This design was run with modified .lib files in place of the original ASAP7 PDK's. Gate delays, capacitances and power were changed (see the excerpt below), so these are not the results of the original ASAP7. The PDK's .lef, .gds and wire RC files are unchanged.

## src/rtl/cpu_sequencer.sv

```systemverilog
// cpu_sequencer: multi-cycle instruction sequencer with fetch handshake, branch resolve, trap, halt and single-step
module cpu_sequencer (
    input  logic       clk,
    input  logic       rst,
    input  logic       run,
    input  logic       step_mode,
    input  logic       step,
    input  logic       fetch_ready,
    input  logic       decode_invalid,
    input  logic       halt_ins,
    input  logic       pc_load,
    input  logic       out_ctl,
    input  logic       resume,
    input  logic [7:0] alu_result,
    output logic [2:0] state,
    output logic       fetch_req,
    output logic       ins_load,
    output logic       pc_inc,
    output logic       pc_branch,
    output logic       send_ins,
    output logic       invalid_ins,
    output logic       out_en,
    output logic       halted,
    output logic [7:0] retired,
    output logic [3:0] err_cnt
);
    typedef enum logic [2:0] {
        FETCH     = 3'b000,
        DECODE    = 3'b001,
        EXECUTE   = 3'b010,
        WRITEBACK = 3'b011,
        OUTPUT    = 3'b100,
        HALT      = 3'b101
    } state_t;

    state_t st;
    logic   branch_pend, branch_taken, step_prev, step_pend;
    logic   step_edge, grant;

    assign state     = st;
    assign step_edge = step & ~step_prev;
    // a step edge this cycle grants immediately; an earlier one is held in step_pend
    assign grant     = run & (~step_mode | step_pend | step_edge);

    // strobes decoded from the registered state and live inputs; reset holds them low
    always_comb begin
        fetch_req   = 1'b0;
        ins_load    = 1'b0;
        pc_inc      = 1'b0;
        pc_branch   = 1'b0;
        send_ins    = 1'b0;
        invalid_ins = 1'b0;
        out_en      = 1'b0;
        halted      = 1'b0;
        if (!rst) begin
            case (st)
                FETCH: begin
                    fetch_req = grant;
                    ins_load  = grant & fetch_ready;
                end
                DECODE: begin
                    invalid_ins = decode_invalid;
                    send_ins    = decode_invalid;
                    pc_inc      = decode_invalid;
                end
                OUTPUT: begin
                    send_ins  = 1'b1;
                    out_en    = out_ctl;
                    pc_branch = branch_taken;
                    pc_inc    = ~branch_taken;
                end
                HALT: begin
                    halted = 1'b1;
                    pc_inc = resume;
                end
                default: ;
            endcase
        end
    end

    // state register, branch resolution, step latch and counters
    always_ff @(posedge clk) begin
        if (rst) begin
            st           <= FETCH;
            branch_pend  <= 1'b0;
            branch_taken <= 1'b0;
            step_prev    <= 1'b0;
            step_pend    <= 1'b0;
            retired      <= 8'd0;
            err_cnt      <= 4'd0;
        end else begin
            step_prev <= step;
            step_pend <= (step_pend | (step_mode & step_edge)) & ~ins_load;
            case (st)
                FETCH: begin
                    if (ins_load) begin
                        branch_pend  <= 1'b0;
                        branch_taken <= 1'b0;
                        st           <= DECODE;
                    end
                end
                DECODE: begin
                    if (decode_invalid) begin
                        err_cnt <= (err_cnt == 4'hf) ? err_cnt : err_cnt + 4'd1;
                        st      <= FETCH;
                    end else begin
                        st <= halt_ins ? HALT : EXECUTE;
                    end
                end
                EXECUTE: begin
                    branch_pend <= pc_load;
                    st          <= WRITEBACK;
                end
                WRITEBACK: begin
                    branch_taken <= branch_pend && (alu_result == 8'h01);
                    st           <= OUTPUT;
                end
                OUTPUT: begin
                    retired <= retired + 8'd1;
                    st      <= FETCH;
                end
                HALT: begin
                    if (resume) st <= FETCH;
                end
                default: st <= FETCH;
            endcase
        end
    end
endmodule

```

## config.mk

```make
export PLATFORM = asap7
export DESIGN_NAME = cpu_sequencer
export DESIGN_NICKNAME = d
export VERILOG_FILES = /design/src/rtl/cpu_sequencer.sv
export SDC_FILE = /design/constraint.sdc
export NUM_CORES = 1
export LEC_CHECK = 0
export ABC_AREA = 1
export BUFFER_PORTS_ARGS = -buffer_cell BUFx2_ASAP7_75t_R
export CAP_MARGIN = 0
export CORE_ASPECT_RATIO = 0.6
export CORE_MARGIN = 2
export CORE_UTILIZATION = 48
export CORNER = TC
export CTS_CLUSTER_SIZE = 40
export DETAILED_ROUTE_END_ITERATION = 8
export GPL_TIMING_DRIVEN = 0
export PLACE_DENSITY = 0.82
export SLEW_MARGIN = 20
export SYNTH_ARGS = -nofsm -noshare
export SYNTH_HDL_FRONTEND = slang
export SYNTH_SLANG_ARGS = --single-unit
export TC_NLDM_LIB_FILES = /design/modified/asap7sc7p5t_AO_RVT_TT_nldm_211120.lib /design/modified/asap7sc7p5t_INVBUF_RVT_TT_nldm_220122.lib /design/modified/asap7sc7p5t_OA_RVT_TT_nldm_211120.lib /design/modified/asap7sc7p5t_SIMPLE_RVT_TT_nldm_211120.lib /design/modified/asap7sc7p5t_SEQ_RVT_TT_nldm_220123.lib
```

## constraint.sdc

```tcl
# times in ps, capacitances in fF
create_clock -name clk -period 190 [get_ports clk]
set_input_delay 47.5 -clock clk [delete_from_list [all_inputs] [get_ports clk]]
set_output_delay 47.5 -clock clk [all_outputs]
set_load 2 [all_outputs]
```

## asap7_excerpts/config.mk

```make
# Excerpt of asap7/config.mk
# A value set with ?= is a default, which the design's own settings replace.
export DONT_USE_CELLS          = *x1p*_ASAP7* *xp*_ASAP7*
export DONT_USE_CELLS          += SDF* ICG*
export MIN_ROUTING_LAYER       ?= M2
export MIN_CLK_ROUTING_LAYER   ?= M4
export MAX_ROUTING_LAYER       ?= M7
```

## asap7_excerpts/tech.lef

```lef
# Excerpt of asap7/lef/asap7_tech_1x_201209.lef
LAYER M2
  TYPE ROUTING ;
  DIRECTION HORIZONTAL ;
  WIDTH 0.018 ;
  PITCH 0.045 0.036 ;
END M2
LAYER M3
  TYPE ROUTING ;
  DIRECTION VERTICAL ;
  PITCH 0.036 ;
  WIDTH 0.018 ;
END M3
LAYER M4
  TYPE ROUTING ;
  DIRECTION HORIZONTAL ;
  PITCH 0.048 ;
  WIDTH 0.024 ;
END M4
LAYER M5
  TYPE ROUTING ;
  DIRECTION VERTICAL ;
  PITCH 0.048 ;
  WIDTH 0.024 ;
END M5
LAYER M6
  TYPE ROUTING ;
  DIRECTION HORIZONTAL ;
  PITCH 0.064 ;
  WIDTH 0.032 ;
END M6
LAYER M7
  TYPE ROUTING ;
  DIRECTION VERTICAL ;
  PITCH 0.064 ;
  WIDTH 0.032 ;
  TYPE ROUTING ;
  DIRECTION VERTICAL ;
END M7
# Excerpt of asap7/lef/asap7sc7p5t_28_R_1x_220121a.lef
SITE asap7sc7p5t
  CLASS CORE ;
  SIZE 0.054 BY 0.270 ;
END asap7sc7p5t
```

## asap7_excerpts/setRC.tcl

```tcl
# Excerpt of asap7/setRC.tcl
# Resistance in kohm and capacitance in fF, per um of wire. Final timing uses extracted values instead.
set_layer_rc -layer M2 -resistance 4.62311E-02 -capacitance 1.84542E-01
set_layer_rc -layer M3 -resistance 3.63251E-02 -capacitance 1.53955E-01
set_layer_rc -layer M4 -resistance 2.03083E-02 -capacitance 1.89434E-01
set_layer_rc -layer M5 -resistance 1.93005E-02 -capacitance 1.71593E-01
set_layer_rc -layer M6 -resistance 1.18619E-02 -capacitance 1.76146E-01
set_layer_rc -layer M7 -resistance 1.25311E-02 -capacitance 1.47030E-01
set_wire_rc -signal -resistance 3.23151E-02 -capacitance 1.73323E-01
set_wire_rc -clock -resistance 5.13971E-02 -capacitance 1.44549E-01
```

## asap7_excerpts/modified/cells.lib

```liberty
/* modified .lib (not the original values) */
/* Excerpt of the modified library that the flow read. It holds, for a selection of cell families,
   the type with the most total area after synthesis of run 1. Some cells of the worst setup path
   after layout of run 1 are included. Some of that path's arcs have their delay table, with only
   the index points near the path's slews and loads. The other tables are samples, cut to their
   first index points. All files have the units and conditions of the first. Other cells, attributes
   and tables are omitted. */
/* /design/modified/asap7sc7p5t_AO_RVT_TT_nldm_211120.lib (modified) */
library (asap7sc7p5t_AO_RVT_TT_nldm_211120) {
  delay_model : table_lookup;
  capacitive_load_unit (1,ff);
  leakage_power_unit : "1pW";
  time_unit : "1ps";
  voltage_unit : "1V";
  nom_voltage : 0.7;
  lu_table_template (delay_template_7x7_x1) {
    variable_1 : input_net_transition;
    variable_2 : total_output_net_capacitance;
  }
  cell (AO21x1_ASAP7_75t_R) {
    area : 0.08748;
    pin (Y) {
      direction : output;
      function : "(A1 * A2) + (B)";
      timing () {
        related_pin : "A1";
        timing_sense : positive_unate;
        timing_type : combinational;
        cell_rise (delay_template_7x7_x1) {
          index_1 ("20, 40");
          index_2 ("0.72, 1.44, 2.88");
          values ( \
            "18.4006, 21.4412, 26.9691", \
            "21.3511, 24.4436, 30.0659" \
          );
        }
      }
    }
    pin (A1) {
      direction : input;
      capacitance : 0.539344;
    }
    pin (A2) {
      direction : input;
      capacitance : 0.552919;
    }
    pin (B) {
      direction : input;
      capacitance : 0.553615;
    }
  }
  cell (AOI21x1_ASAP7_75t_R) {
    area : 0.11664;
    leakage_power () {
      value : 123.15;
    }
    pin (Y) {
      direction : output;
      function : "(!A1 * !B) + (!A2 * !B)";
    }
    pin (A1) {
      direction : input;
      capacitance : 1.07914;
    }
    pin (A2) {
      direction : input;
      capacitance : 0.93439;
    }
    pin (B) {
      direction : input;
      capacitance : 1.10034;
    }
  }
}
/* /design/modified/asap7sc7p5t_INVBUF_RVT_TT_nldm_220122.lib (modified) */
library (asap7sc7p5t_INVBUF_RVT_TT_nldm_211120) {
  lu_table_template (delay_template_7x7_x1) {
    variable_1 : input_net_transition;
    variable_2 : total_output_net_capacitance;
  }
  power_lut_template (power_template_7x7_x1) {
    variable_1 : input_transition_time;
    variable_2 : total_output_net_capacitance;
  }
  cell (BUFx2_ASAP7_75t_R) {
    area : 0.0729;
    leakage_power () {
      value : 88.6769;
    }
    pin (Y) {
      direction : output;
      function : "A";
    }
    pin (A) {
      direction : input;
      capacitance : 0.59305;
    }
  }
  cell (BUFx3_ASAP7_75t_R) {
    area : 0.08748;
    pin (Y) {
      direction : output;
      function : "A";
      timing () {
        related_pin : "A";
        timing_sense : positive_unate;
        timing_type : combinational;
        cell_fall (delay_template_7x7_x1) {
          index_1 ("5, 10, 20");
          index_2 ("1.44, 2.88, 5.76");
          values ( \
            "15.9739, 18.112, 21.7204", \
            "17.5996, 19.7437, 23.3507", \
            "21.1416, 23.2669, 26.8539" \
          );
        }
      }
    }
    pin (A) {
      direction : input;
      capacitance : 0.698845;
    }
  }
  cell (INVx1_ASAP7_75t_R) {
    area : 0.04374;
    leakage_power () {
      value : 42.9734;
    }
    pin (Y) {
      direction : output;
      function : "!A";
      timing () {
        related_pin : "A";
        timing_sense : negative_unate;
        timing_type : combinational;
        cell_fall (delay_template_7x7_x1) {
          index_1 ("5, 10");
          index_2 ("0.72, 1.44");
          values ( \
            "3.84332, 5.37358", \
            "4.93633, 6.50214" \
          );
        }
      }
      internal_power () {
        related_pin : "A";
        rise_power (power_template_7x7_x1) {
          index_1 ("5, 10");
          index_2 ("0.72, 1.44, 2.88");
          values ( \
            "0.102124, 0.104796, 0.106601", \
            "0.0976391, 0.10016, 0.100932" \
          );
        }
      }
    }
    pin (A) {
      direction : input;
      capacitance : 0.52074;
    }
  }
}
/* /design/modified/asap7sc7p5t_OA_RVT_TT_nldm_211120.lib (modified) */
library (asap7sc7p5t_OA_RVT_TT_nldm_211120) {
  lu_table_template (delay_template_7x7_x1) {
    variable_1 : input_net_transition;
    variable_2 : total_output_net_capacitance;
  }
  cell (OA21x2_ASAP7_75t_R) {
    area : 0.10206;
    leakage_power () {
      value : 129.81;
    }
    pin (Y) {
      direction : output;
      function : "(A1 * B) + (A2 * B)";
      timing () {
        related_pin : "A1";
        timing_sense : positive_unate;
        timing_type : combinational;
        cell_rise (delay_template_7x7_x1) {
          index_1 ("5, 10");
          index_2 ("1.44, 2.88, 5.76");
          values ( \
            "20.6142, 24.2184, 30.4742", \
            "22.1006, 25.7024, 31.9504" \
          );
        }
      }
    }
    pin (A1) {
      direction : input;
      capacitance : 0.493669;
    }
    pin (A2) {
      direction : input;
      capacitance : 0.520553;
    }
    pin (B) {
      direction : input;
      capacitance : 0.509662;
    }
  }
}
/* /design/modified/asap7sc7p5t_SIMPLE_RVT_TT_nldm_211120.lib (modified) */
library (asap7sc7p5t_SIMPLE_RVT_TT_nldm_211120) {
  lu_table_template (delay_template_7x7_x1) {
    variable_1 : input_net_transition;
    variable_2 : total_output_net_capacitance;
  }
  power_lut_template (power_template_7x7_x1) {
    variable_1 : input_transition_time;
    variable_2 : total_output_net_capacitance;
  }
  cell (AND3x1_ASAP7_75t_R) {
    area : 0.08748;
    leakage_power () {
      value : 61.4636;
    }
    pin (Y) {
      direction : output;
      function : "(A * B * C)";
    }
    pin (A) {
      direction : input;
      capacitance : 0.631038;
    }
    pin (B) {
      direction : input;
      capacitance : 0.591726;
    }
    pin (C) {
      direction : input;
      capacitance : 0.59095;
    }
  }
  cell (AND3x4_ASAP7_75t_R) {
    area : 0.20412;
    pin (Y) {
      direction : output;
      function : "(A * B * C)";
      timing () {
        related_pin : "C";
        timing_sense : positive_unate;
        timing_type : combinational;
        cell_fall (delay_template_7x7_x1) {
          index_1 ("20, 40");
          index_2 ("2.88, 5.76");
          values ( \
            "29.7516, 32.9617", \
            "36.6439, 39.8291" \
          );
        }
      }
    }
    pin (A) {
      direction : input;
      capacitance : 1.06455;
    }
    pin (B) {
      direction : input;
      capacitance : 1.01954;
    }
    pin (C) {
      direction : input;
      capacitance : 1.05373;
    }
  }
  cell (NAND2x1_ASAP7_75t_R) {
    area : 0.08748;
    leakage_power () {
      value : 52.0042;
    }
    pin (Y) {
      direction : output;
      function : "(!A) + (!B)";
    }
    pin (A) {
      direction : input;
      capacitance : 0.851557;
    }
    pin (B) {
      direction : input;
      capacitance : 0.851685;
    }
  }
  cell (NAND2x2_ASAP7_75t_R) {
    area : 0.1458;
    pin (Y) {
      direction : output;
      function : "(!A) + (!B)";
      timing () {
        related_pin : "B";
        timing_sense : negative_unate;
        timing_type : combinational;
        cell_rise (delay_template_7x7_x1) {
          index_1 ("10, 20");
          index_2 ("1.44, 2.88, 5.76, 11.52");
          values ( \
            "9.36845, 12.1446, 17.4924, 28.0458", \
            "12.2402, 15.3966, 20.7493, 31.2568" \
          );
        }
      }
    }
    pin (A) {
      direction : input;
      capacitance : 1.65296;
    }
    pin (B) {
      direction : input;
      capacitance : 1.75399;
    }
  }
  cell (NOR2x1_ASAP7_75t_R) {
    area : 0.08748;
    leakage_power () {
      value : 48.4171;
    }
    pin (Y) {
      direction : output;
      function : "(!A * !B)";
      timing () {
        related_pin : "A";
        timing_sense : negative_unate;
        timing_type : combinational;
        cell_rise (delay_template_7x7_x1) {
          index_1 ("5, 10");
          index_2 ("0.72, 1.44");
          values ( \
            "5.69764, 7.42002", \
            "6.6207, 8.35668" \
          );
        }
      }
      internal_power () {
        related_pin : "B";
        rise_power (power_template_7x7_x1) {
          index_1 ("5, 10");
          index_2 ("0.72, 1.44");
          values ( \
            "0.216677, 0.220923", \
            "0.209807, 0.216342" \
          );
        }
      }
    }
    pin (A) {
      direction : input;
      capacitance : 0.871183;
    }
    pin (B) {
      direction : input;
      capacitance : 0.884947;
    }
  }
  cell (OR3x1_ASAP7_75t_R) {
    area : 0.08748;
    leakage_power () {
      value : 56.3083;
    }
    pin (Y) {
      direction : output;
      function : "(A) + (B) + (C)";
      timing () {
        related_pin : "A";
        timing_sense : positive_unate;
        timing_type : combinational;
        cell_rise (delay_template_7x7_x1) {
          index_1 ("5, 10");
          index_2 ("0.72, 1.44");
          values ( \
            "8.7811, 10.8009", \
            "9.88706, 11.903" \
          );
        }
      }
    }
    pin (A) {
      direction : input;
      capacitance : 0.550103;
    }
    pin (B) {
      direction : input;
      capacitance : 0.514348;
    }
    pin (C) {
      direction : input;
      capacitance : 0.514614;
    }
  }
  cell (XOR2x2_ASAP7_75t_R) {
    area : 0.16038;
    leakage_power () {
      value : 138.791;
    }
    pin (Y) {
      direction : output;
      function : "(A * !B) + (!A * B)";
      timing () {
        related_pin : "A";
        timing_sense : positive_unate;
        timing_type : combinational;
        when : "!B";
        cell_rise (delay_template_7x7_x1) {
          index_1 ("5, 10, 20");
          index_2 ("1.44, 2.88, 5.76");
          values ( \
            "14.1104, 16.5034, 20.6047", \
            "14.8493, 17.2407, 21.3419", \
            "16.2194, 18.5997, 22.6866" \
          );
        }
      }
    }
    pin (A) {
      direction : input;
      capacitance : 0.966879;
    }
    pin (B) {
      direction : input;
      capacitance : 1.02063;
    }
  }
}
/* /design/modified/asap7sc7p5t_SEQ_RVT_TT_nldm_220123.lib (modified) */
library (asap7sc7p5t_SEQ_RVT_TT_nldm_220123) {
  lu_table_template (delay_template_7x7) {
    variable_1 : input_net_transition;
    variable_2 : total_output_net_capacitance;
  }
  power_lut_template (passive_power_template_7x1) {
    variable_1 : input_transition_time;
  }
  cell (DFFHQNx1_ASAP7_75t_R) {
    area : 0.2916;
    leakage_power () {
      value : 133.247;
    }
    pin (QN) {
      direction : output;
      function : "IQN";
    }
    pin (CLK) {
      direction : input;
      capacitance : 0.379789;
      internal_power () {
        when : "(!D * !QN)";
        fall_power (passive_power_template_7x1) {
          index_1 ("5, 10");
          values ( \
            "0.482023, 0.47914" \
          );
        }
      }
    }
    pin (D) {
      direction : input;
      capacitance : 0.447058;
    }
    ff (IQN,IQNN) {
      clocked_on : "CLK";
      next_state : "!D";
    }
  }
  cell (DFFHQNx2_ASAP7_75t_R) {
    area : 0.30618;
    pin (QN) {
      direction : output;
      function : "IQN";
      timing () {
        related_pin : "CLK";
        timing_sense : non_unate;
        timing_type : rising_edge;
        cell_fall (delay_template_7x7) {
          index_1 ("20, 40");
          index_2 ("2.88, 5.76, 11.52");
          values ( \
            "44.9142, 51.1137, 60.1752", \
            "48.649, 54.851, 63.9145" \
          );
        }
      }
    }
    pin (CLK) {
      direction : input;
      capacitance : 0.379887;
    }
    pin (D) {
      direction : input;
      capacitance : 0.447223;
    }
    ff (IQN,IQNN) {
      clocked_on : "CLK";
      next_state : "!D";
    }
  }
}
```

Results with the modified .lib:
======== The excerpt's cells in the synthesized netlist of run 1 ========
instances and area
  library cell                   count  total area (sq um)
  DFFHQNx1                       19     5.540
  NOR2x1                         27     2.362
  INVx1                          27     1.181
  AOI21x1                        9      1.050
  AND3x1                         8      0.700
  OA21x2                         4      0.408
  NAND2x1                        4      0.350
  XOR2x2                         2      0.321
  NAND2x2                        2      0.292
  AO21x1                         3      0.262
  OR3x1                          3      0.262
  AND3x4                         1      0.204
  BUFx2                          2      0.146
  types not in the excerpt (11)  34     4.330
  total                          145    17.409

======== Worst setup path after layout of run 1, arc by arc ========
With extracted wires. A load is pins plus wire; the timer also models wire resistance, so a delay can differ from the table's value at that load.
start of the path
  path type ............................... reg-to-output
  clock arrival at the launching flip-flop .. 42.8 ps
arc by arc
  library cell  arc        transitions   input wire delay (ps)  input slew (ps)  fanout  load (fF)  cell delay (ps)  arrival at the output (ps)
  DFFHQNx2      CLK to QN  rise to fall  0.0                    28.5             4       5.95       52.7             95.6
  AND3x4        C to Y     fall to fall  0.8                    28.0             2       2.79       32.3             128.6
  NAND2x2       B to Y     fall to rise  0.3                    10.9             4       3.94       14.2             143.1
  AO21x1        A1 to Y    rise to rise  0.6                    22.9             1       0.66       18.6             162.3
  INVx1         A to Y     rise to fall  0.1                    9.7              1       0.74       4.9              167.2
  BUFx3         A to Y     fall to fall  0.1                    5.0              1       2.18       17.0             184.2
end of the path
  arrival ................................. 184.5 ps
  required time ........................... 142.5 ps
  path slack .............................. -42.0 ps

Results with the modified .lib:
==> impl_metrics.ini, run 1 <==
[worst_setup_path]
cp-end-kind = output pin
crit_path_max_incr_delay_ps = 53
timing.critical_path.max_delay_family = flip-flops
crit_path_max_fanout = 4
required_ps = 143
critical_path_class = reg -> out
critical_path.startpoint_type = flip-flop
buffer_and_inverter_count_on_the_worst_path = 2
crit_slowest_cell = DFFHQNx2
cp_data_arrival_time_ps = 185
cp_cell_sequence = AND3x4 -> NAND2x2 -> AO21x1 -> INVx1 -> BUFx3

[floorplan]
core_um2 = 33.4
boundaryPins = 42
dieHeight_um = 8.66
placement_rows = 16
dieArea_um2 = 102
chipWidth_um = 11.8
initial_core_util_pct = 52.2

[finish]
layout-area-overhead-vs-synth_pct = 33.5
num-nets-final = 219
final_cells = 231
final_core_util_pct = 69.7
post_route_cells_drive_above_1_share_pct = 43.7
antenna-diode-count = 0

[synth]
synth-adder-area-share_pct = 0
synth_comb_area_leader = simple AND/OR/NAND/NOR gates
net_count_synth = 164
synth.yosys.warnings = 1
synth-compound-area-share_pct = 11.9
yosysSeqAreaShare_pct = 31.8
syn-mean-instance-area_um2 = 0.120
synth_seq_cells = 19
post_synth_and_or_nand_nor_area_fraction_pct = 43.2
netlist_area_um2 = 17.4
synth_xor_xnor_area_share_pct = 1.84
postSynthCellCount = 145
synth.distinct_cells = 24

[pwr]
p_clk_share_pct = 24.2
power_leakage_nw = 15.4
vdd_drop_max_mv = 2.72
power_switching_mw = 0.0608
sw_frac_of_total_pct = 30.5
total_power_mw = 0.200
powerDensity_nw_per_um2 = 8590
power.share.sequential_pct = 52.0
comb_power_share_pct = 23.8
internal_power_mw = 0.139

[clock_tree]
tritoncts = done
cts_num_sinks = 19
tritoncts.num_buffers = 3
clock_tree.buffer_depth = 2
ctsRootBufferMaster = BUFx2
clk_transition_reported_paths_ps = 28
worst_skew_pair.late_latency_ps = 43
cts_htree_levels = 1

[timing]
timing_max_transition_violations_final = 0
final_hold_viol_count = 0
holdWs_ps = 17.7
grt_setup_unrepaired = yes
worst_slew_margin_pct = 82.2
timing.final.ws_setup_ps = -42.0
max_freq_mhz = 4310
clock_skew_ps = 3.58
worst-slew-pin-transition_ps = 57.1
setup_viol = 8
final_period_minus_worst_setup_slack_ps = 232
finalCritPeriodShare_pct = 122

[route]
wl_per_cell_um = 1.63
drt-pass1-iter-count = 4
detail_route.drc_violations = 0
vias_per_cell = 5.81
antenna_left = 0
num_vias = 1343
initialDrtViolationCount = 26
detail_route.wirelength_um = 377

[global_routing]
grt_remaining_overflow = 0
groute.usage.overall_pct = 4.62
wire_length_of_the_first_global_routing_pass_um = 620
vias_in_the_first_global_route = 1338
largest_net_degree_at_the_start_of_global_routing = 11

[placement]
globalplace.congestion = 0.535
dp_hpwl_um = 310
numPortBuffers = 41
post-place-ws_ps = -28.2
place.detailed.instances = 218

[flow_run]
timing.max_cap.violations = 0

[run_status]
status = finished, violations left
failed_checks = setup timing

[min_path]
worst_hold_path_type = in -> reg
[area by class of cell]
type / count / area (µm²)
multi-input cells: 89 / 10.4
fillers: 178 / 10.1
flip-flops and latches: 19 / 5.55
repair buffers: 51 / 4.27
inverters: 34 / 1.68
well taps: 32 / 0.933
clock buffers: 3 / 0.219
plain buffers: 2 / 0.146
clock inverters: 1 / 0.0437
[cell usage after synthesis]
cell       n  area (µm²)
INVx1     27        1.18
DFFHQNx1  19        5.54
OA21x2     4       0.408
AND3x1     8       0.700
AND2x2     3       0.262
XOR2x2     2       0.321
NAND2x1    4       0.350
AOI21x1    9        1.05
AO21x1     3       0.262
AOI211x1   2       0.350
AND2x4     1       0.146
INVx2      3       0.175
NOR3x1    10        1.60
BUFx6f     1       0.146
NOR2x2     7        1.02
INVx4      1      0.0875
OR3x1      3       0.262
NAND2x2    2       0.292
INVx3      3       0.219
OR5x1      1       0.117
BUFx2      2       0.146
AND3x4     1       0.204
OR4x1      2       0.204
NOR2x1    27        2.36
[sequential cells by signal, indices dropped and copies added (netlist names)]
signal,flops
retired,8
branch_pend,1
err_cnt,4
branch_taken,1
step_pend,1
state,3
step_prev,1
[layer usage]
layer,GRT usage (%),wire length [µm]
M2,10.2,146
M3,7.96,161
M4,2.60,40
M5,2.05,29
M6,0,0
M7,0,0
[kinds of logic after synthesis]
family | Yosys count
xor gates and xnor gates | 2
AOI/OAI and AO/OA | 18
DFF | 19
and+or+nand+nor | 69
buffers and inverters | 37
[worst paths after layout]
path / start / to / slack, ps / cells past startpoint
worst min-delay path: step / step_prev / 18 / 3
worst max register to register: state[1] / retired[6] / 16 / 10
worst max-delay path: state[2] / send_ins / -42 / 5
worst min register to register: err_cnt[3] / err_cnt[3] / 36 / 1
[repair_timing]
| item | CTS | global route |
|---|---|---|
| resized for setup | 13 | 12 |
| setup endpoints to repair | 8 | 8 |
| pin swaps | 7 | 7 |
| cloned | 0 | 0 |
| hold buffers | 0 | 0 |
| setup buffers | 5 | 5 |
[worst reg2reg max path, stage delays in order, from the launching register on]
cell	delay, ps
DFFHQNx1	49
INVx4	12
NOR3x2	10
BUFx3	20
BUFx3	17
NAND2x1	13
NOR3x1	11
NAND2x1	16
INVx1	10
NOR2x1	8
NOR3x1	6
[power groups by stage]
stage          Sequential (mW)  Clock (mW)  Combinational, mW
3_5_place_dp             0.108           0             0.0401
2_1_floorplan            0.108           0             0.0274
4_1_cts                  0.104      0.0489             0.0455
5_1_grt                  0.104      0.0523             0.0498
3_3_place_gp             0.108           0             0.0396
6_report                 0.104      0.0483             0.0474
[stage by stage]
stage | setup TNS, ps | area [µm²]
floorplan | 0 | 17.4
global placement | -42.8 | 21.3
detailed placement | -45.5 | 21.3
CTS | -217 | 22.3
global route | -280 | 23.2
finish | -226 | 23.2
[cell usage in the layout (no fill, tap or decap), types with 3 or more instances in the layout]
| cell | count |
|---|---|
| AND3x4 | 3 |
| BUFx2 | 38 |
| BUFx3 | 13 |
| OR3x1 | 3 |
| NOR3x1 | 9 |
| DFFHQNx1 | 18 |
| NOR2x2 | 7 |
| NOR2x1 | 27 |
| OA21x2 | 4 |
| INVx3 | 4 |
| AND2x4 | 3 |
| AOI21x1 | 9 |
| AND3x1 | 6 |
| INVx1 | 28 |
| AO21x1 | 3 |
| NAND2x1 | 4 |
| BUFx6f | 5 |
Note: power is estimated with default switching activity, not from simulation.
==> run 2, diff against run 1 <==
--- a/config.mk
+++ b/config.mk
@@ -5,17 +5,17 @@
 export SDC_FILE = /design/constraint.sdc
 export NUM_CORES = 1
 export LEC_CHECK = 0
-export ABC_AREA = 1
 export BUFFER_PORTS_ARGS = -buffer_cell BUFx2_ASAP7_75t_R
 export CAP_MARGIN = 0
 export CORE_ASPECT_RATIO = 0.6
 export CORE_MARGIN = 2
 export CORE_UTILIZATION = 48
 export CORNER = TC
+export CTS_BUF_LIST = BUFx2_ASAP7_75t_R BUFx4_ASAP7_75t_R BUFx8_ASAP7_75t_R
 export CTS_CLUSTER_SIZE = 40
 export DETAILED_ROUTE_END_ITERATION = 8
 export GPL_TIMING_DRIVEN = 0
-export PLACE_DENSITY = 0.82
+export PLACE_DENSITY = 0.83
 export SLEW_MARGIN = 20
 export SYNTH_ARGS = -nofsm -noshare
 export SYNTH_HDL_FRONTEND = slang
Results with the modified .lib:
==> run 2 against run 1 <==
  * The flow still finishes with violations (setup timing)
  * Setup slack worse by 12 ps
  * Clock power up 1%
  * Count of clock-buffer cells in the layout is the same
  * Highest routed layer unchanged
  * Routed wire length is the same
  * Combinational power down 11%
  * Cell count decreased by 6.9%
  * Via count grew 1.9%
  * Sequential power barely moved
  * Maximum frequency fell by 4.9%
  * Largest cell class unchanged
  * Critical path depth grew 1
==> impl_metrics.ini, run 2 <==
[run_status]
status = finished, violations left
failed_checks = setup timing

[min_path]
whs_path_depth = 3
worst_hold_path_type = in -> reg
min_from = alu_result[4]
hold_end = branch_taken

[synth]
ys_top_cells_by_count = INVx1 (22), DFFHQNx1 (19), AND3x1 (10), OR3x1 (10), OR4x1 (10)
netlist_area_um2 = 16.0
synth.yosys.warnings = 1
synth.distinct_cells = 24
synth_comb_area_leader = simple AND/OR/NAND/NOR gates
net_count_synth = 156
postSynthCellCount = 137
synth_most_common_cell = INVx1
synthTopCellsByArea = DFFHQNx1 (35%), OR4x1 (6.4%), INVx1 (6.0%)
postSynth.asyncResetShare_pct = 0
yosysSeqAreaShare_pct = 34.5
synth_xor_xnor_area_share_pct = 4.00
synth_seq_cells = 19
synth-compound-area-share_pct = 11.8
post-synth-top-area-cell = DFFHQNx1
synth-adder-area-share_pct = 0
synth_top_area_share_pct = 34.5
post_synth_and_or_nand_nor_area_fraction_pct = 38.2
synth_top_flop_cell = DFFHQNx1
syn-mean-instance-area_um2 = 0.117

[worst_setup_path]
critical_path.startpoint_type = flip-flop
required_ps = 143
crit_path_max_incr_delay_ps = 43
cp_cell_sequence = BUFx6f -> AND2x4 -> AO21x1 -> AO21x1 -> AND3x1 -> BUFx3
worst_reg_to_reg_setup_slack_ps = 9
timing.reg2reg.worst_path_depth = 6
cp_data_arrival_time_ps = 196
crit_slowest_cell = DFFHQNx1
cp-end-kind = output pin
worstReg2RegStart = state[2]
cp_common_cell = AO21x1
critical_path.reg2reg.endpoint = branch_taken
critical_path_class = reg -> out
crit_path_max_fanout = 4

[clock_tree]
cts_num_sinks = 19
cts_hold_buffers = 0
clk_transition_reported_paths_ps = 28
worst_skew_pair.late_latency_ps = 44
ctsRootBufferMaster = BUFx2
tritoncts.num_buffers = 3
clock_tree.buffer_depth = 2
cts_htree_levels = 1
tritoncts = done

[pwr]
powerDensity_nw_per_um2 = 9260
vdd_drop_max_mv = 2.45
sw_frac_of_total_pct = 29.3
power.share.sequential_pct = 53.1
power_leakage_nw = 14.3
comb_power_share_pct = 21.7
internal_power_mw = 0.138
total_power_mw = 0.195
p_clk_share_pct = 25.2
power_switching_mw = 0.0570

[timing]
timing_max_transition_violations_final = 0
worst-slew-pin-transition_ps = 47.1
timing.final.ws_setup_ps = -54.0
grt_setup_unrepaired = yes
final_hold_viol_count = 0
holdWs_ps = 20.9
max_freq_mhz = 4100
clock_skew_ps = 3.26
fin_tns_setup_ps = -363
worst_slew_margin_pct = 85.3
final_period_minus_worst_setup_slack_ps = 244
setup_viol = 8
finalCritPeriodShare_pct = 128

[route]
antenna_left = 0
detail_route.wirelength_um = 377
num_vias = 1369
detail_route.drc_violations = 0
routed-wl-m4_um = 50
wl_per_cell_um = 1.75
routed-wl-m3_um = 160
drt-pass1-iter-count = 4
vias_per_cell = 6.37
wl_m2_um = 146
initialDrtViolationCount = 20

[placement]
place_area_um2 = 20.2
globalplace.congestion = 0.541
numPortBuffers = 41
post-place-ws_ps = -39.3
dp_hpwl_um = 308

[floorplan]
boundaryPins = 42
dieHeight_um = 8.48
chipWidth_um = 11.5
initial_core_util_pct = 53.5
dieArea_um2 = 97.2
core_um2 = 30.0
placement_rows = 15

[finish]
leading_cell_types_in_the_layout_fill_and_taps_excluded = BUFx2 (41), INVx1 (22), DFFHQNx1 (18)
layout.cell_area.non_filler_um2 = 21.0
layout-area-overhead-vs-synth_pct = 31.1
largest-register = retired
post_route_cells_drive_above_1_share_pct = 44.9
fill_cells = 165
largest_register_ffs = 8
antenna-diode-count = 0
num-nets-final = 205
layout.cells.most_common = BUFx2

[global_routing]
groute.usage.overall_pct = 4.83
wire_length_of_the_first_global_routing_pass_um = 609
vias_in_the_first_global_route = 1272
largest_net_degree_at_the_start_of_global_routing = 11
grt_remaining_overflow = 0

[flow_run]
timing.max_cap.violations = 0
-- run 2: cell types whose count changed in the layout (fill, tap and decap cells not counted), moves of 6 or more --
cell / before / now
AND2x2: 1 / 7
AOI21x1: 9 / 3
INVx1: 28 / 22
NOR2x1: 27 / 6
NOR2x2: 7 / 0
NOR3x1: 9 / 1
OR3x1: 3 / 10
OR4x1: 2 / 10
-- run 2: power by group through the flow --
| stage | logic (mW) | registers [mW] | clock network [mW] |
|---|---|---|---|
| 2_1_floorplan | 0.0253 | 0.108 | 0 |
| 3_3_place_gp | 0.0377 | 0.108 | 0 |
| 3_5_place_dp | 0.0380 | 0.108 | 0 |
| 4_1_cts | 0.0414 | 0.103 | 0.0500 |
| 5_1_grt | 0.0440 | 0.103 | 0.0537 |
| 6_report | 0.0422 | 0.103 | 0.0490 |
-- run 2: per-stage QoR --
stage	util [%]	cells
finish	70.2	215
global route	70.2	215
detailed placement	67.4	208
global placement	67.4	208
CTS	70.0	215
floorplan	-	137
-- run 2: worst max path at each step --
stage	slack [ps]	endpoint	startpoint
after floorplan	0.1	pc_inc	state[0]
after global placement	-41	ins_load	rst
final	-54	pc_inc	state[0]
after global routing	-60	pc_inc	state[0]
after CTS	-55	pc_inc	state[0]
after detailed placement	-39	ins_load	rst
-- run 2: what timing repair did --
action | in CTS | in global routing
setup buffers | 4 | 0
resized for setup | 10 | 3
pin swaps | 1 | 1
setup endpoints to repair | 9 | 9
-- run 2: layout make-up --
cell class,count,area [µm²],share of cell area [%]
plain buffers,7,0.758,3.61
clock buffers,3,0.219,1.04
clock inverters,1,0.0437,0.208
inverters,23,1.04,4.92
multi-input cells,87,8.95,42.6
flip-flops and latches,19,5.55,26.4
well taps,30,0.875,4.16
repair buffers,45,3.59,17.1
-- run 2: cell families (layout without fill, tap and decap cells) --
family                    Yosys count  in the layout
and+or+nand+nor                    65             65
buffers and inverters              31             79
DFF                                19             19
AOI/OAI and AO/OA                  18             18
xor gates and xnor gates            4              4
-- run 2: worst max-delay path: cells and delay by family (launching register included) --
family	cells	cell delay, ps
AO/OA/AOI/OAI	2	37
buffers and inverters	2	40
flip-flops	1	43
AND/OR/NAND/NOR	2	31
-- run 2: metal layers --
layer	up-vias	share of wire [%]	track usage [%]
M7	-	0	0
M6	0	0	0
M5	0	5.6	1.51
M4	31	13	3.54
M3	107	42	8.70
M2	677	39	9.90
M1	554	-	-
==> run 3, diff against run 2 <==
--- a/config.mk
+++ b/config.mk
@@ -5,7 +5,6 @@
 export SDC_FILE = /design/constraint.sdc
 export NUM_CORES = 1
 export LEC_CHECK = 0
-export BUFFER_PORTS_ARGS = -buffer_cell BUFx2_ASAP7_75t_R
 export CAP_MARGIN = 0
 export CORE_ASPECT_RATIO = 0.6
 export CORE_MARGIN = 2
@@ -14,8 +13,9 @@
 export CTS_BUF_LIST = BUFx2_ASAP7_75t_R BUFx4_ASAP7_75t_R BUFx8_ASAP7_75t_R
 export CTS_CLUSTER_SIZE = 40
 export DETAILED_ROUTE_END_ITERATION = 8
+export DONT_BUFFER_PORTS = 1
 export GPL_TIMING_DRIVEN = 0
-export PLACE_DENSITY = 0.83
+export PLACE_DENSITY = 0.71
 export SLEW_MARGIN = 20
 export SYNTH_ARGS = -nofsm -noshare
 export SYNTH_HDL_FRONTEND = slang
Results with the modified .lib:
==> run 3 against run 2 <==
  * The flow still finishes with violations (setup timing)
  * Power down 5.5%
  * Routed wire length fell by 3.7%
  * Clock power grew 2%
  * Clock skew is 0.47 ps lower
  * Flip-flop and latch count did not move
  * Sequential share of layout area is 4.7 points higher
  * Critical path type unchanged
  * Largest power group unchanged
==> impl_metrics.ini, run 3 (synthesis results as in run 2) <==
[timing]
worst_slew_margin_pct = 85.0
setup_viol = 8
clock_skew_ps = 2.79
finalCritPeriodShare_pct = 124
final_hold_viol_count = 0
holdWs_ps = 7.32
worst-slew-pin-transition_ps = 47.9
final_period_minus_worst_setup_slack_ps = 236
timing.final.ws_setup_ps = -46.3
max_freq_mhz = 4230
grt_setup_unrepaired = yes
timing_max_transition_violations_final = 0

[finish]
largest-register = retired
final_core_util_pct = 59.4
layout-area-overhead-vs-synth_pct = 11.0
layout.cells.most_common = INVx1
post_route_cells_drive_above_1_share_pct = 29.9
layout.cell_area.non_filler_um2 = 17.8
num-nets-final = 164
largest_register_ffs = 8
antenna-diode-count = 0
leading_cell_types_in_the_layout_fill_and_taps_excluded = INVx1 (21), DFFHQNx1 (19), OR4x1 (10), OR3x1 (10)

[floorplan]
core_um2 = 30.0
dieArea_um2 = 97.2
initial_core_util_pct = 53.5
placement_rows = 15
boundaryPins = 42
chipWidth_um = 11.5
dieHeight_um = 8.48

[flow_run]
timing.max_cap.violations = 0

[min_path]
whs_path_depth = 1
worst_hold_path_type = in -> reg

[worst_setup_path]
cp-end-kind = output pin
timing.reg2reg.worst_path_depth = 6
cp_data_arrival_time_ps = 189
crit_path_max_fanout = 4
critical_path.startpoint_type = flip-flop
required_ps = 143
critical_path_class = reg -> out

[route]
antenna_left = 0
routed-wl-m3_um = 131
wl_per_cell_um = 2.09
detail_route.wirelength_um = 363
detail_route.drc_violations = 0
wl_m2_um = 143
num_vias = 1157
initialDrtViolationCount = 44
drt-pass1-iter-count = 2
routed-wl-m4_um = 53
vias_per_cell = 6.65

[clock_tree]
clock_tree.buffer_depth = 2
clk_transition_reported_paths_ps = 29
cts_hold_buffers = 0
cts_num_sinks = 19
tritoncts = done
cts_htree_levels = 1
ctsRootBufferMaster = BUFx2
tritoncts.num_buffers = 3
worst_skew_pair.late_latency_ps = 43

[global_routing]
groute.usage.overall_pct = 4.64
wire_length_of_the_first_global_routing_pass_um = 566
largest_net_degree_at_the_start_of_global_routing = 12
grt_remaining_overflow = 0
vias_in_the_first_global_route = 1151

[pwr]
vdd_drop_max_mv = 2.76
powerDensity_nw_per_um2 = 10300
total_power_mw = 0.184
power_leakage_nw = 11.1

[placement]
place_area_um2 = 17.2
numPortBuffers = 0
globalplace.congestion = 0.553
dp_hpwl_um = 298

[run_status]
failed_checks = setup timing
status = finished, violations left
run 3: repair_timing:
item,CTS,global route
setup buffers,3,0
gates cloned,0,0
setup endpoints to repair,8,9
resized for setup,3,0
pin swaps,0,2
run 3: layer usage:
layer / part of all wire [%] / vias to the layer above / track usage [%]
M1: - / 472 / -
M4: 15 / 23 / 3.78
M7: 0 / - / 0
M3: 36 / 85 / 7.77
M2: 39 / 577 / 9.15
M6: 0 / 0 / 0
M5: 9.6 / 0 / 2.27
run 3: final cells by class:
type / count / area [µm²]
buffer: 8 / 0.904
clock buffer: 3 / 0.219
clock inverter: 1 / 0.0583
fill: 168 / 12.2
inverter: 23 / 1.04
multi-input combinational: 87 / 8.91
sequential: 19 / 5.54
tap: 30 / 0.875
timing repair buffer: 3 / 0.262
run 3: per-stage QoR:
stage                     worst slack (ps)  instances  setup TNS [ps]
after floorplan                      0.119        137               0
after global placement               -11.9        167           -18.8
after detailed placement             -13.5        167           -19.7
after CTS                            -45.1        174            -278
after global routing                 -51.4        174            -336
final                                -46.3        174            -280
run 3: power by group:
| group | internal (mW) | switching, mW |
|---|---|---|
| sequential | 0.101 | 0.00197 |
| clock | 0.0161 | 0.0340 |
| combinational | 0.0128 | 0.0178 |
run 3: worst paths after layout:
| path | startpoint | slack [ps] | endpoint |
|---|---|---|---|
| max | state[0] | -46 | pc_inc |
| min reg2reg | err_cnt[3] | 41 | err_cnt[3] |
| min | step | 7 | step_prev |
| max reg2reg | state[1] | 1 | err_cnt[2] |
run 3: critical path: stages (launching register included):
cell and delay, ps:
DFFHQNx1 43, BUFx3 23, AND2x2 18, AO21x1 13
AO21x1 17, AND3x2 30
